===== config.mk =====
export PLATFORM = ihp-sg13g2
export DESIGN_NAME = fetch_stage
export DESIGN_NICKNAME = d
export VERILOG_FILES = /design/src/rtl/fetch_stage.sv
export SDC_FILE = /design/constraint.sdc
export NUM_CORES = 1
export LEC_CHECK = 0
export ABC_AREA = 0
export BUFFER_PORTS_ARGS = -buffer_cell sg13g2_buf_2
export CELL_PAD_IN_SITES_DETAIL_PLACEMENT = 0
export CELL_PAD_IN_SITES_GLOBAL_PLACEMENT = 1
export CORE_MARGIN = 30
export CORE_UTILIZATION = 37
export CTS_CLUSTER_DIAMETER = 60
export DETAILED_ROUTE_END_ITERATION = 8
export HOLD_SLACK_MARGIN = 0.12
export PLACE_DENSITY = 0.88
export SETUP_SLACK_MARGIN = 0.05
export SKIP_LAST_GASP = 1
export SLEW_MARGIN = 0
export SYNTH_ARGS = -nofsm -noshare
export SYNTH_HDL_FRONTEND = slang
export SYNTH_SLANG_ARGS = --single-unit

===== constraint.sdc =====
create_clock -name clk -period 1.2 [get_ports clk]
set_input_delay 0.06 -clock clk [delete_from_list [all_inputs] [get_ports clk]]
set_output_delay 0.06 -clock clk [all_outputs]
set_load 0.05 [all_outputs]

===== src/rtl/fetch_stage.sv =====
// rtl/fetch_stage.sv - instruction-fetch stage: PC register, IF/ID capture, freeze and branch flush (optional FETCH_PERF_CNT_EN counters)
module fetch_stage #(
  parameter logic [31:0] RESET_PC = 32'h0000_0000,
  parameter logic [31:0] NOP_INST = 32'h0000_0000
) (
  input  logic        clk,
  input  logic        rst,
  input  logic        freeze,
  input  logic        branch_taken,
  input  logic [31:0] branch_addr,
  output logic [31:0] inst_mem_addr,
  input  logic [31:0] inst_mem_data,
  output logic [31:0] pc_out,
  output logic [31:0] inst_out,
  output logic        valid_out
`ifdef FETCH_PERF_CNT_EN
  ,
  output logic [31:0] fetch_count,
  output logic [31:0] stall_count
`endif
);

  logic [31:0] pc;
  logic [31:0] pc_plus4;
  logic [31:0] branch_target;
  logic        advance;
  logic        unused_addr_bits;

  // Branch targets are word-aligned by dropping the two low address bits.
  assign branch_target    = {branch_addr[31:2], 2'b00};
  assign unused_addr_bits = ^branch_addr[1:0];
  assign pc_plus4         = pc + 32'd4;
  assign advance          = !branch_taken && !freeze;
  assign inst_mem_addr    = pc;

  // Program counter: branch wins over freeze, otherwise step by one word.
  always_ff @(posedge clk or negedge rst) begin
    if (!rst) begin
      pc <= RESET_PC;
    end else if (branch_taken) begin
      pc <= branch_target;
    end else if (!freeze) begin
      pc <= pc_plus4;
    end
  end

  // IF/ID register: flush to NOP on branch, hold on freeze, else capture fetch.
  always_ff @(posedge clk or negedge rst) begin
    if (!rst) begin
      pc_out    <= 32'd0;
      inst_out  <= NOP_INST;
      valid_out <= 1'b0;
    end else if (branch_taken) begin
      pc_out    <= 32'd0;
      inst_out  <= NOP_INST;
      valid_out <= 1'b0;
    end else if (!freeze) begin
      pc_out    <= pc_plus4;
      inst_out  <= inst_mem_data;
      valid_out <= 1'b1;
    end
  end

`ifdef FETCH_PERF_CNT_EN
  // Performance counters: real fetches and stall cycles; flush edges count neither.
  always_ff @(posedge clk or negedge rst) begin
    if (!rst) begin
      fetch_count <= 32'd0;
      stall_count <= 32'd0;
    end else begin
      if (advance) begin
        fetch_count <= fetch_count + 32'd1;
      end
      if (freeze && !branch_taken) begin
        stall_count <= stall_count + 32'd1;
      end
    end
  end
`endif

endmodule


; ---- Yosys cells after proc, flatten, opt, wreduce, memory -nomap -nowiden
; Cells that the tools add are included.
[classes]
n_addsub = 1
n_eq_ne = 1
muxes = 7
[ops]
columns = op, n
row1 = 2-to-1 mux 32 bit, 5
row2 = adder 32 x 3 -> 32 bit (second input constant), 1
row3 = 2-to-1 mux 1 bit, 2
row4 = != test 2 x 1 -> 1 bit (second input constant), 1
[word_totals]
ff_bits = 97
in_bits = 68

; ---- Logic depth before layout (Yosys ltp)
; Gate-level depths: netlist of run 1.
[depth]
ltp_word = 3
ltp_mapped = 9
ltp_nobuf = 5

; ---- Worst setup path after synthesis of run 1
; Ideal clock, no wire load.
[synth_path]
kind = reg2reg
from = reg pc[2], in the netlist inst_mem_addr[2]
to = reg pc_out[28]
arrival_time_ps = 1417
slack_ps = -340
stages_incl_launch_ff = 9
n_path_buf = 3
period_less_slack_ps = 1540
cell_sequence = dfrbpq_1 buf_4 nand3_1 buf_2 nor4_1 buf_2 nand4_1 xor2_1 a21oi_1
[synth_via]
elab_chain_cells = 3
[synth_lines]
columns = item, line_no
row1 = start: declaration, 23  ; logic [31:0] pc;
row2 = start signal: assignment, 41  ; pc <= branch_target;
row3 = start signal: assignment, 43  ; pc <= pc_plus4;
row4 = adder 32 x 3 -> 32 bit, 32  ; assign pc_plus4 = pc + 32'd4;
row5 = 2-to-1 mux 32 bit, 57  ; end else if (!freeze) begin
row6 = 2-to-1 mux 32 bit, 53  ; end else if (branch_taken) begin
row7 = end signal: assignment, 58  ; pc_out <= pc_plus4;
row8 = end: declaration, 13  ; output logic [31:0] pc_out,
; Every way passes these cells. The select of a mux whose other input is x is not followed.
; A chain may end at the register's enable or synchronous reset.

; ---- Worst setup path after layout of run 1
[layout_path]
from = reg pc[8], in the netlist inst_mem_addr[8]
to = reg pc[17], in the netlist inst_mem_addr[17]
[layout_via]
elab_chain_cells = 3
[layout_lines]
columns = item, line_no
row1 = adder 32 x 3 -> 32 bit, 32
row2 = 2-to-1 mux 32 bit, 42  ; end else if (!freeze) begin
row3 = 2-to-1 mux 32 bit, 40  ; end else if (branch_taken) begin
; Every way passes these cells. The select of a mux whose other input is x is not followed.

==> flow_summary.ini, run 1 <==
[status]
status = finished with violations
failed_checks = fanout limit, setup timing

[timing]
rsz0062_at_grt = true
worst_pin_slew_ns = 0.258
finalWorstSetupSlack_ns = -0.114
hold_viol_final = 0
setup_violations = 31
drv_fanout = 1
finClkSkew_ns = 0.00658
fin_crit_ns = 1.31
finalMaxSlewViolations = 0
fmax_ghz = 0.761
relSlewSlack_pct = 89.7
period_share_pct = 110

[detailed_routing]
vias = 4899
drc = 0
drtIter0Drc = 231
wl_per_cell_um = 28.4
wl_metal3_um = 10900
wl_um = 24700
wl_metal2_um = 13400
routed_via_density = 5.62
drt.antenna.violating_nets = 0
drtPass1Iterations = 5
wl_metal4_um = 430

[run]
drv_cap = 0

[clock_network]
clk_pin_slew_worst_paths_ns = 0.03
tritoncts = done
clk_latency_ns = 0.30
clock_path_buffers = 2
numClockSinks = 94
h-tree-depth = 4
cts_buffers = 17
root_buffer = buf_8

[critical_path]
r2r_cells = 8
max_stage_delay_ns = 0.18
criticalPathCategory = flip-flop to flip-flop
critPathCaptureType = flip-flop
crit_fanout = 6
arrival_ns = 1.48
crit_path_start_kind = flip-flop
worst_path_most_repeated_cell = nand4_1
slowest_stage = dfrbpq_2
path_cells = nand4_1 > buf_2 > nor4_2 > buf_8 > buf_1 > nand4_1 > xor2_1 > o21ai_1
required_ns = 1.37

[die]
initial_core_util_pct = 37.7
die-area_um2 = 45600
nWellTaps = 0
pin_count = 165
chipHeight_um = 214
rows = 40
core-area_um2 = 23200
die_w_um = 214

[global_routing]
grt_usage_pct = 7.08
grt_pass1_vias = 5011
grt_max_degree = 17
grt_first_pass_wirelength_um = 36100
grt_overflow_total = 0
antenna_found_initial = 0

[layout]
nNetsFinal = 927
fin_cells = 871
antenna_cells = 0
final.fill_count = 1230
multi_input_area_um2 = 3770
drive_above_1_share_pct = 30.4
register_area_um2 = 4650
synthToLayoutAreaGrowth_pct = 51.6

[hold_path]
hold_depth = 3
hold_class = input pin to flip-flop

[synth]
synthesis.area_um2 = 8720
yosysMostFrequentCell = nand2_1
synth_warnings = 1
synthTopCellsByArea = dfrbpq_1 (53%), nand2_1 (10%), xor2_1 (6.7%)
syn_inst = 536
ys_ff_latch = 94
ys.flop_type = dfrbpq_1
synthTopCellsByCount = nand2_1 (126), dfrbpq_1 (94), a21oi_1 (57)
syn_avg_cell_area_um2 = 16.3
synth_top_area_share_pct = 52.8
yosysSeqAreaShare_pct = 52.8
yosysTopAreaCell = dfrbpq_1
synth.distinct_cells = 27

[place]
dp_cells = 747
numPortBuffers = 160
gp_congestion = 0.584
place_ws_ns = -0.0680
dp_hpwl_um = 19100

[pwr]
powerDensity_nw_per_um2 = 687
leakagePower_nw = 733
ir_drop_v = 0.0150
-- metrics by stage --
stage	total power, mW	setup TNS [ns]	cell area [µm²]	hold slack (ns)	utilization, %
6_report	9.08	-1.41	13200	0.118	57.1
5_1_grt	9.37	-3.95	13200	0.162	57.1
4_1_cts	9.12	-0.728	13000	0.131	56.2
3_5_place_dp	5.86	-0.519	10800	0.226	46.8
3_3_place_gp	5.83	0	10800	0.225	46.8
2_1_floorplan	5.37	-4.12	8910	0.156	-
-- worst max-delay path, delay by kind of cell, from the launching register on --
kind	cells	cell delay, ns
simple gates	3	0.44
buf+inv	3	0.35
flops	1	0.18
xor+xnor	1	0.14
compound gates	1	0.09
-- cell usage in the layout (no fill, tap or decap), types with 13 or more instances in the layout --
master / instances
o21ai_1: 44
dlygate4sd3_1: 69
a21oi_1: 55
dfrbpq_2: 23
buf_16: 18
buf_2: 181
buf_1: 99
nand4_1: 23
buf_8: 19
nand2_1: 117
xor2_1: 40
nor2_1: 19
dfrbpq_1: 71
nand3_1: 13
xnor2_1: 16
-- cells by family after synthesis --
logic type,synth area share (%)
xor+xnor,9.32
flops,52.8
simple gates,21.2
compound gates,10.8
other cells,0.0832
mux,0.416
buf+inv,5.35
-- area by class of cell --
type	instances	area share, %
clock buffer	29	6.33
tie	2	0.110
clock inverter	2	0.0823
multi-input combinational	382	28.5
inverter	5	0.206
sequential	94	35.1
timing repair buffer	357	29.6
-- state kept, by name (all words and copies together) (netlist names) --
register and count:
pc_out 31, valid_out 1, inst_mem_addr 30, inst_out 32
-- power by group --
part / total, mW / switching [mW] / internal, mW
logic: 1.39 / 0.852 / 0.534
clock network: 3.10 / 0.983 / 2.11
registers: 4.60 / 0.0941 / 4.50
-- worst paths after layout --
| path | from | to | slack [ns] |
|---|---|---|---|
| setup / recovery | inst_mem_addr[8]$_DFFE_PN0P_ | inst_mem_addr[17]$_DFFE_PN0P_ | -0.11 |
| hold reg to reg | inst_out[3]$_DFFE_PN0P_ | inst_out[3]$_DFFE_PN0P_ | 0.30 |
| min in group asynchronous | rst | inst_mem_addr[20]$_DFFE_PN0P_ | 0.39 |
| max in group asynchronous | rst | pc_out[31]$_DFFE_PN0P_ | 0.33 |
| setup reg to reg | inst_mem_addr[8]$_DFFE_PN0P_ | inst_mem_addr[17]$_DFFE_PN0P_ | -0.11 |
| hold / removal | branch_taken | pc_out[6]$_DFFE_PN0P_ | 0.12 |
-- what timing repair did --
item,CTS,global route
endpoints found under the hold margin,72,0
setup buffers,9,17
resized for setup,18,21
endpoints found under the setup margin,42,46
pin swaps,31,29
hold buffers,69,0
-- metal layers --
| metal | GRT usage [%] | vias up | share of wire [%] |
|---|---|---|---|
| Metal1 | - | 2516 | - |
| Metal2 | 17.5 | 2297 | 54 |
| Metal3 | 11.4 | 86 | 44 |
| Metal4 | 0.0482 | 0 | 1.7 |
| Metal5 | 0 | - | 0 |
Note: power is estimated with default switching activity, not from simulation.
==> run 2, diff against run 1 <==
--- a/config.mk
+++ b/config.mk
@@ -12,7 +12,9 @@
 export CORE_MARGIN = 30
 export CORE_UTILIZATION = 37
+export CTS_BUF_LIST = sg13g2_buf_4 sg13g2_buf_8
 export CTS_CLUSTER_DIAMETER = 60
 export DETAILED_ROUTE_END_ITERATION = 8
 export HOLD_SLACK_MARGIN = 0.12
+export MAX_ROUTING_LAYER = Metal4
 export PLACE_DENSITY = 0.88
 export SETUP_SLACK_MARGIN = 0.05
==> constraint.sdc (replaced) <==
create_clock -name clk -period 1.2 [get_ports clk]
set_input_delay 0.06 -clock clk [delete_from_list [all_inputs] [get_ports clk]]
set_output_delay 0.06 -clock clk [all_outputs]
set_load 0.01 [all_outputs]
==> run 2 against run 1 <==
- the flow still finishes with violations (fanout limit, setup timing)
- combinational power decreased by 26%
- critical endpoint is now pc_out[25]$_DFFE_PN0P_
- first-iteration DRC count decreased by 6.9%
- clock skew decreased by 0.0029 ns
- critical path type unchanged
- clock-buffer cell count decreased by 12
- register-to-register slack improved by 0.11 ns
- largest cell class unchanged
- global-route usage increased by 2.5 points
- largest power group unchanged
==> flow_summary.ini, run 2 (synthesized netlist as in run 1, its figures left out) <==
[pwr]
ir_drop_v = 0.0106
powerDensity_nw_per_um2 = 599
p_seq_share_pct = 60.9
leakagePower_nw = 755
power.internal_mw = 6.05
power_switching_mw = 1.44
clockPowerShare_pct = 25.3
combPwrFrac_pct = 13.8
switching_share_pct = 19.2

[die]
nWellTaps = 0
rows = 40
core-area_um2 = 23200
pin_count = 165
die-area_um2 = 45600
initial_core_util_pct = 37.7
die_w_um = 214
chipHeight_um = 214

[clock_network]
h-tree-depth = 4
cts_buffers = 17
clock_path_buffers = 2
tritoncts = done
root_buffer = buf_8
numClockSinks = 94
clk_latency_ns = 0.23
clk_pin_slew_worst_paths_ns = 0.03

[timing]
fin_crit_ns = 1.20
finalWorstSetupSlack_ns = -0.00226
setup_violations = 2
finClkSkew_ns = 0.00372
hold_viol_final = 0
worst_pin_slew_ns = 0.250
rsz0062_at_grt = true
relSlewSlack_pct = 90.0
tns_ns = -0.00231
period_share_pct = 100
fmax_ghz = 0.832
finalMaxSlewViolations = 0
drv_fanout = 1

[global_routing]
grt_pass1_vias = 5042
grt_first_pass_wirelength_um = 35500
grt_usage_pct = 9.60
use_metal2_pct = 17.2
use_metal3_pct = 11.1
antenna_found_initial = 0
grt_max_degree = 17
busiest_layer = Metal2
gr-usage-metal4_pct = 0.0674
grt_overflow_total = 0

[layout]
synthToLayoutAreaGrowth_pct = 43.2
final_util_pct = 53.9
fin_cells = 856
layout_common_cells = buf_2 (181), nand2_1 (117), dfrbpq_1 (89)
antenna_cells = 0
regMostFlops = inst_out
stdcell_area_um2 = 12500
drive_above_1_share_pct = 28.3
largest_reg_flops = 32
layout.cells.most_common = buf_2
nNetsFinal = 912

[detailed_routing]
routed_via_density = 5.57
drc = 0
drt.antenna.violating_nets = 0
vias = 4772
drtIter0Drc = 215
wl_um = 24000
drtPass1Iterations = 5
wl_per_cell_um = 28.0

[place]
numPortBuffers = 160
dp_hpwl_um = 18900
gp_congestion = 0.747
dp_cells = 750
postPlaceCellArea_um2 = 10700

[critical_path]
crit_fanout = 8
critPathCaptureType = flip-flop
arrival_ns = 1.31
reg2reg_slack_ns = -0.002
r2r_cells = 7
criticalPathCategory = flip-flop to flip-flop
crit_start = inst_mem_addr[10]$_DFFE_PN0P_
reg2reg_to = pc_out[25]$_DFFE_PN0P_
crit_path_start_kind = flip-flop
rr_startpoint = inst_mem_addr[10]$_DFFE_PN0P_
required_ns = 1.31

[run]
drv_cap = 0

[hold_path]
hold_end = pc_out[29]$_DFFE_PN0P_
hold_depth = 4
hold_class = input pin to flip-flop
min_from = branch_taken

[status]
status = finished with violations
failed_checks = fanout limit, setup timing
run 2: cell type report:
cell class	count	area (µm²)
Inverter	5	27.2
Tie cell	2	14.5
Fill cell	1296	10700
Timing Repair Buffer	342	3580
Clock inverter	14	76.2
Clock buffer	17	401
Multi-Input combinational cell	382	3770
Sequential cell	94	4610
run 2: power by group through the flow:
stage	clock network [mW]	registers (mW)	logic [mW]
2_1_floorplan	0	4.66	0.368
3_3_place_gp	0	4.58	0.875
3_5_place_dp	0	4.59	0.893
4_1_cts	1.94	4.55	1.03
5_1_grt	2.06	4.57	1.14
6_report	1.89	4.56	1.03
run 2: how the worst max path moves through the flow:
stage,endpoint,slack (ns)
2_1_floorplan,inst_mem_addr[26]$_DFFE_PN0P_,-0.12
3_3_place_gp,inst_mem_addr[25]$_DFFE_PN0P_,-0.01
3_5_place_dp,inst_mem_addr[17]$_DFFE_PN0P_,-0.03
4_1_cts,pc_out[25]$_DFFE_PN0P_,0.001
5_1_grt,inst_mem_addr[31]$_DFFE_PN0P_,-0.08
6_report,pc_out[25]$_DFFE_PN0P_,-0.002
run 2: metrics by stage:
step / setup WS (ns) / power [mW] / hold WS, ns
2_1_floorplan: -0.117 / 5.02 / 0.156
3_3_place_gp: -0.0140 / 5.46 / 0.225
3_5_place_dp: -0.0321 / 5.48 / 0.230
4_1_cts: 0.00119 / 7.53 / 0.145
5_1_grt: -0.0815 / 7.76 / 0.163
6_report: -0.00226 / 7.48 / 0.158
run 2: repair_timing:
item                                    4_1_cts  5_1_grt
endpoints found under the setup margin       34       45
hold buffers                                 62        0
pin swaps                                    16       14
hold endpoints to repair                     62        0
gates resized for setup                      12       34
gates cloned                                  0        0
setup buffers                                 6        7
run 2: critical path, stage by stage (launching register included):
cell and delay [ns]:
dfrbpq_1 0.19, nand2_2 0.13, nor4_2 0.20, buf_8 0.12
buf_2 0.08, nand4_1 0.12, xor2_1 0.13, a21oi_1 0.09
run 2: per-layer routing:
metal	share of wire [%]	routed length (µm)
Metal5	0	0
Metal4	2.4	585
Metal3	44	10600
Metal2	53	12800
==> run 3, diff against run 2 <==
CORE_ASPECT_RATIO = 1.75   (was default)
==> run 3 against run 2 <==
- the run still ends with fanout limit, setup timing unresolved
- setup slack worse by 0.10 ns
- combinational power about the same
- power is 0.78% higher
- clock-buffer cell count stayed put
- critical endpoint is now pc_out[29]$_DFFE_PN0P_
- global-route usage grew 0.26 points
- clock skew rose by 0.0021 ns
- highest routed layer unchanged
- non-clock buffer count is 12 higher
- fmax shrank 7.8%
- register-to-register slack worse by 0.10 ns
- clock power grew 2%
==> flow_summary.ini, run 3 (synthesized netlist as in run 1, its figures left out) <==
[status]
status = finished with violations
failed_checks = fanout limit, setup timing

[timing]
finClkSkew_ns = 0.00585
hold_viol_final = 0
worst_pin_slew_ns = 0.263
fmax_ghz = 0.767
tns_ns = -0.979
fin_crit_ns = 1.30
hold_ws_ns = 0.250
setup_violations = 21
finalMaxSlewViolations = 0
finalWorstSetupSlack_ns = -0.104
relSlewSlack_pct = 89.5
drv_fanout = 1
rsz0062_at_grt = true
period_share_pct = 109

[detailed_routing]
wl_metal4_um = 436
highest_layer = Metal4
drc = 0
drtIter0Drc = 214
drt.antenna.violating_nets = 0
wl_metal3_um = 10500
wl_per_cell_um = 28.4
wl_metal2_um = 13700
wl_um = 24700
routed_via_density = 5.64
vias = 4892
drtPass1Iterations = 4

[layout]
drive_above_1_share_pct = 27.8
final.fill_count = 1277
layout_common_cells = buf_2 (184), nand2_1 (119), dfrbpq_1 (92)
antenna_cells = 0
nNetsFinal = 924
regMostFlops = inst_out
layout.cells.most_common = buf_2
largest_reg_flops = 32
synthToLayoutAreaGrowth_pct = 45.4
stdcell_area_um2 = 12700

[pwr]
switching_share_pct = 19.7
combPwrFrac_pct = 13.9
finalPower_mw = 7.54
power.internal_mw = 6.05
clockPowerShare_pct = 25.6
power_switching_mw = 1.49
ir_drop_v = 0.00586
powerDensity_nw_per_um2 = 595
p_seq_share_pct = 60.5
leakagePower_nw = 749

[clock_network]
cts_buffers = 17
h-tree-depth = 4
root_buffer = buf_8
tritoncts = done
numClockSinks = 94
clk_latency_ns = 0.23
clock_path_buffers = 2
clk_pin_slew_worst_paths_ns = 0.03

[die]
die_w_um = 176
chipHeight_um = 263
die-area_um2 = 46300
core-area_um2 = 23200
pin_count = 165
initial_core_util_pct = 37.6
rows = 53
nWellTaps = 0

[place]
dp_hpwl_um = 19300
numPortBuffers = 160
gp_congestion = 0.740
postPlaceCellArea_um2 = 10800
place_ws_ns = -0.0825

[critical_path]
crit_fanout = 6
max_stage_delay_ns = 0.18
crit_path_start_kind = flip-flop
required_ns = 1.32
critPathCaptureType = flip-flop
crit_start = inst_mem_addr[13]$_DFFE_PN0P_
path_cells = nand4_1 > buf_4 > nor4_2 > buf_8 > buf_2 > nand4_1 > buf_2 > nand2b_1 > nand3_1
rr_startpoint = inst_mem_addr[13]$_DFFE_PN0P_
criticalPathCategory = flip-flop to flip-flop
arrival_ns = 1.42
slowest_stage = dfrbpq_1

[run]
drv_cap = 0

[global_routing]
grt_overflow_total = 0
grt_pass1_vias = 5005
grt_usage_pct = 9.86
grt_first_pass_wirelength_um = 36600
antenna_found_initial = 0
grt_max_degree = 17

[hold_path]
min_from = freeze
hold_class = input pin to flip-flop
[run 3: changes by cell type in the layout (fill, tap and decap cells not counted), moves of 3 or more]
cell and change:
buf_2 +3, dfrbpq_1 +3, dfrbpq_2 -3, dlygate4sd3_1 +3
[run 3: worst paths after layout]
kind	slack [ns]	depth (start not counted)	end
worst max-delay path	-0.10	9	pc_out[29]$_DFFE_PN0P_
worst min-delay path	0.25	5	pc_out[10]$_DFFE_PN0P_
worst max register to register	-0.10	9	pc_out[29]$_DFFE_PN0P_
worst min register to register	0.30	2	inst_out[30]$_DFFE_PN0P_
max in group asynchronous	0.35	4	inst_out[3]$_DFFE_PN0P_
min in group asynchronous	0.47	2	inst_mem_addr[5]$_DFFE_PN0P_
[run 3: metrics by stage]
stage,util (%),std cells
floorplan,-,537
global placement,46.4,757
detailed placement,46.4,757
CTS,53.8,861
global route,54.7,868
finish,54.7,868
[run 3: critical path: cells and delay by family (launching register included)]
family,cells,cell delay (ns)
DFF,1,0.18
buffers and inverters,4,0.47
and+or+nand+nor,5,0.54
[run 3: routing by layer]
metal	up-vias	global-route usage, %
Metal2	2285	18.8
Metal5	-	-
Metal1	2515	-
Metal4	0	0
Metal3	92	10.6
[run 3: power by group through the flow]
stage          clock, mW  sequential (mW)  combinational, mW
2_1_floorplan          0             4.66              0.368
3_3_place_gp           0             4.59              0.881
3_5_place_dp           0             4.60              0.899
4_1_cts             1.97             4.56               1.04
5_1_grt             2.09             4.57               1.15
6_report            1.93             4.56               1.05
[run 3: cell type report]
| class | instances | area [µm²] | share of cell area, % |
|---|---|---|---|
| Clock buffer | 17 | 401 | 3.16 |
| Clock inverter | 14 | 76.2 | 0.601 |
| Inverter | 5 | 27.2 | 0.215 |
| Multi-Input combinational cell | 382 | 3760 | 29.6 |
| Sequential cell | 94 | 4610 | 36.4 |
| Tie cell | 2 | 14.5 | 0.114 |
| Timing Repair Buffer | 354 | 3790 | 29.9 |
[run 3: repair_timing]
action | in CTS | in global routing
hold buffers | 65 | 0
hold endpoints to repair | 64 | 0
endpoints found under the setup margin | 39 | 44
cloned | 0 | 0
gates resized for setup | 16 | 29
setup buffers | 8 | 10
pin swaps | 19 | 26
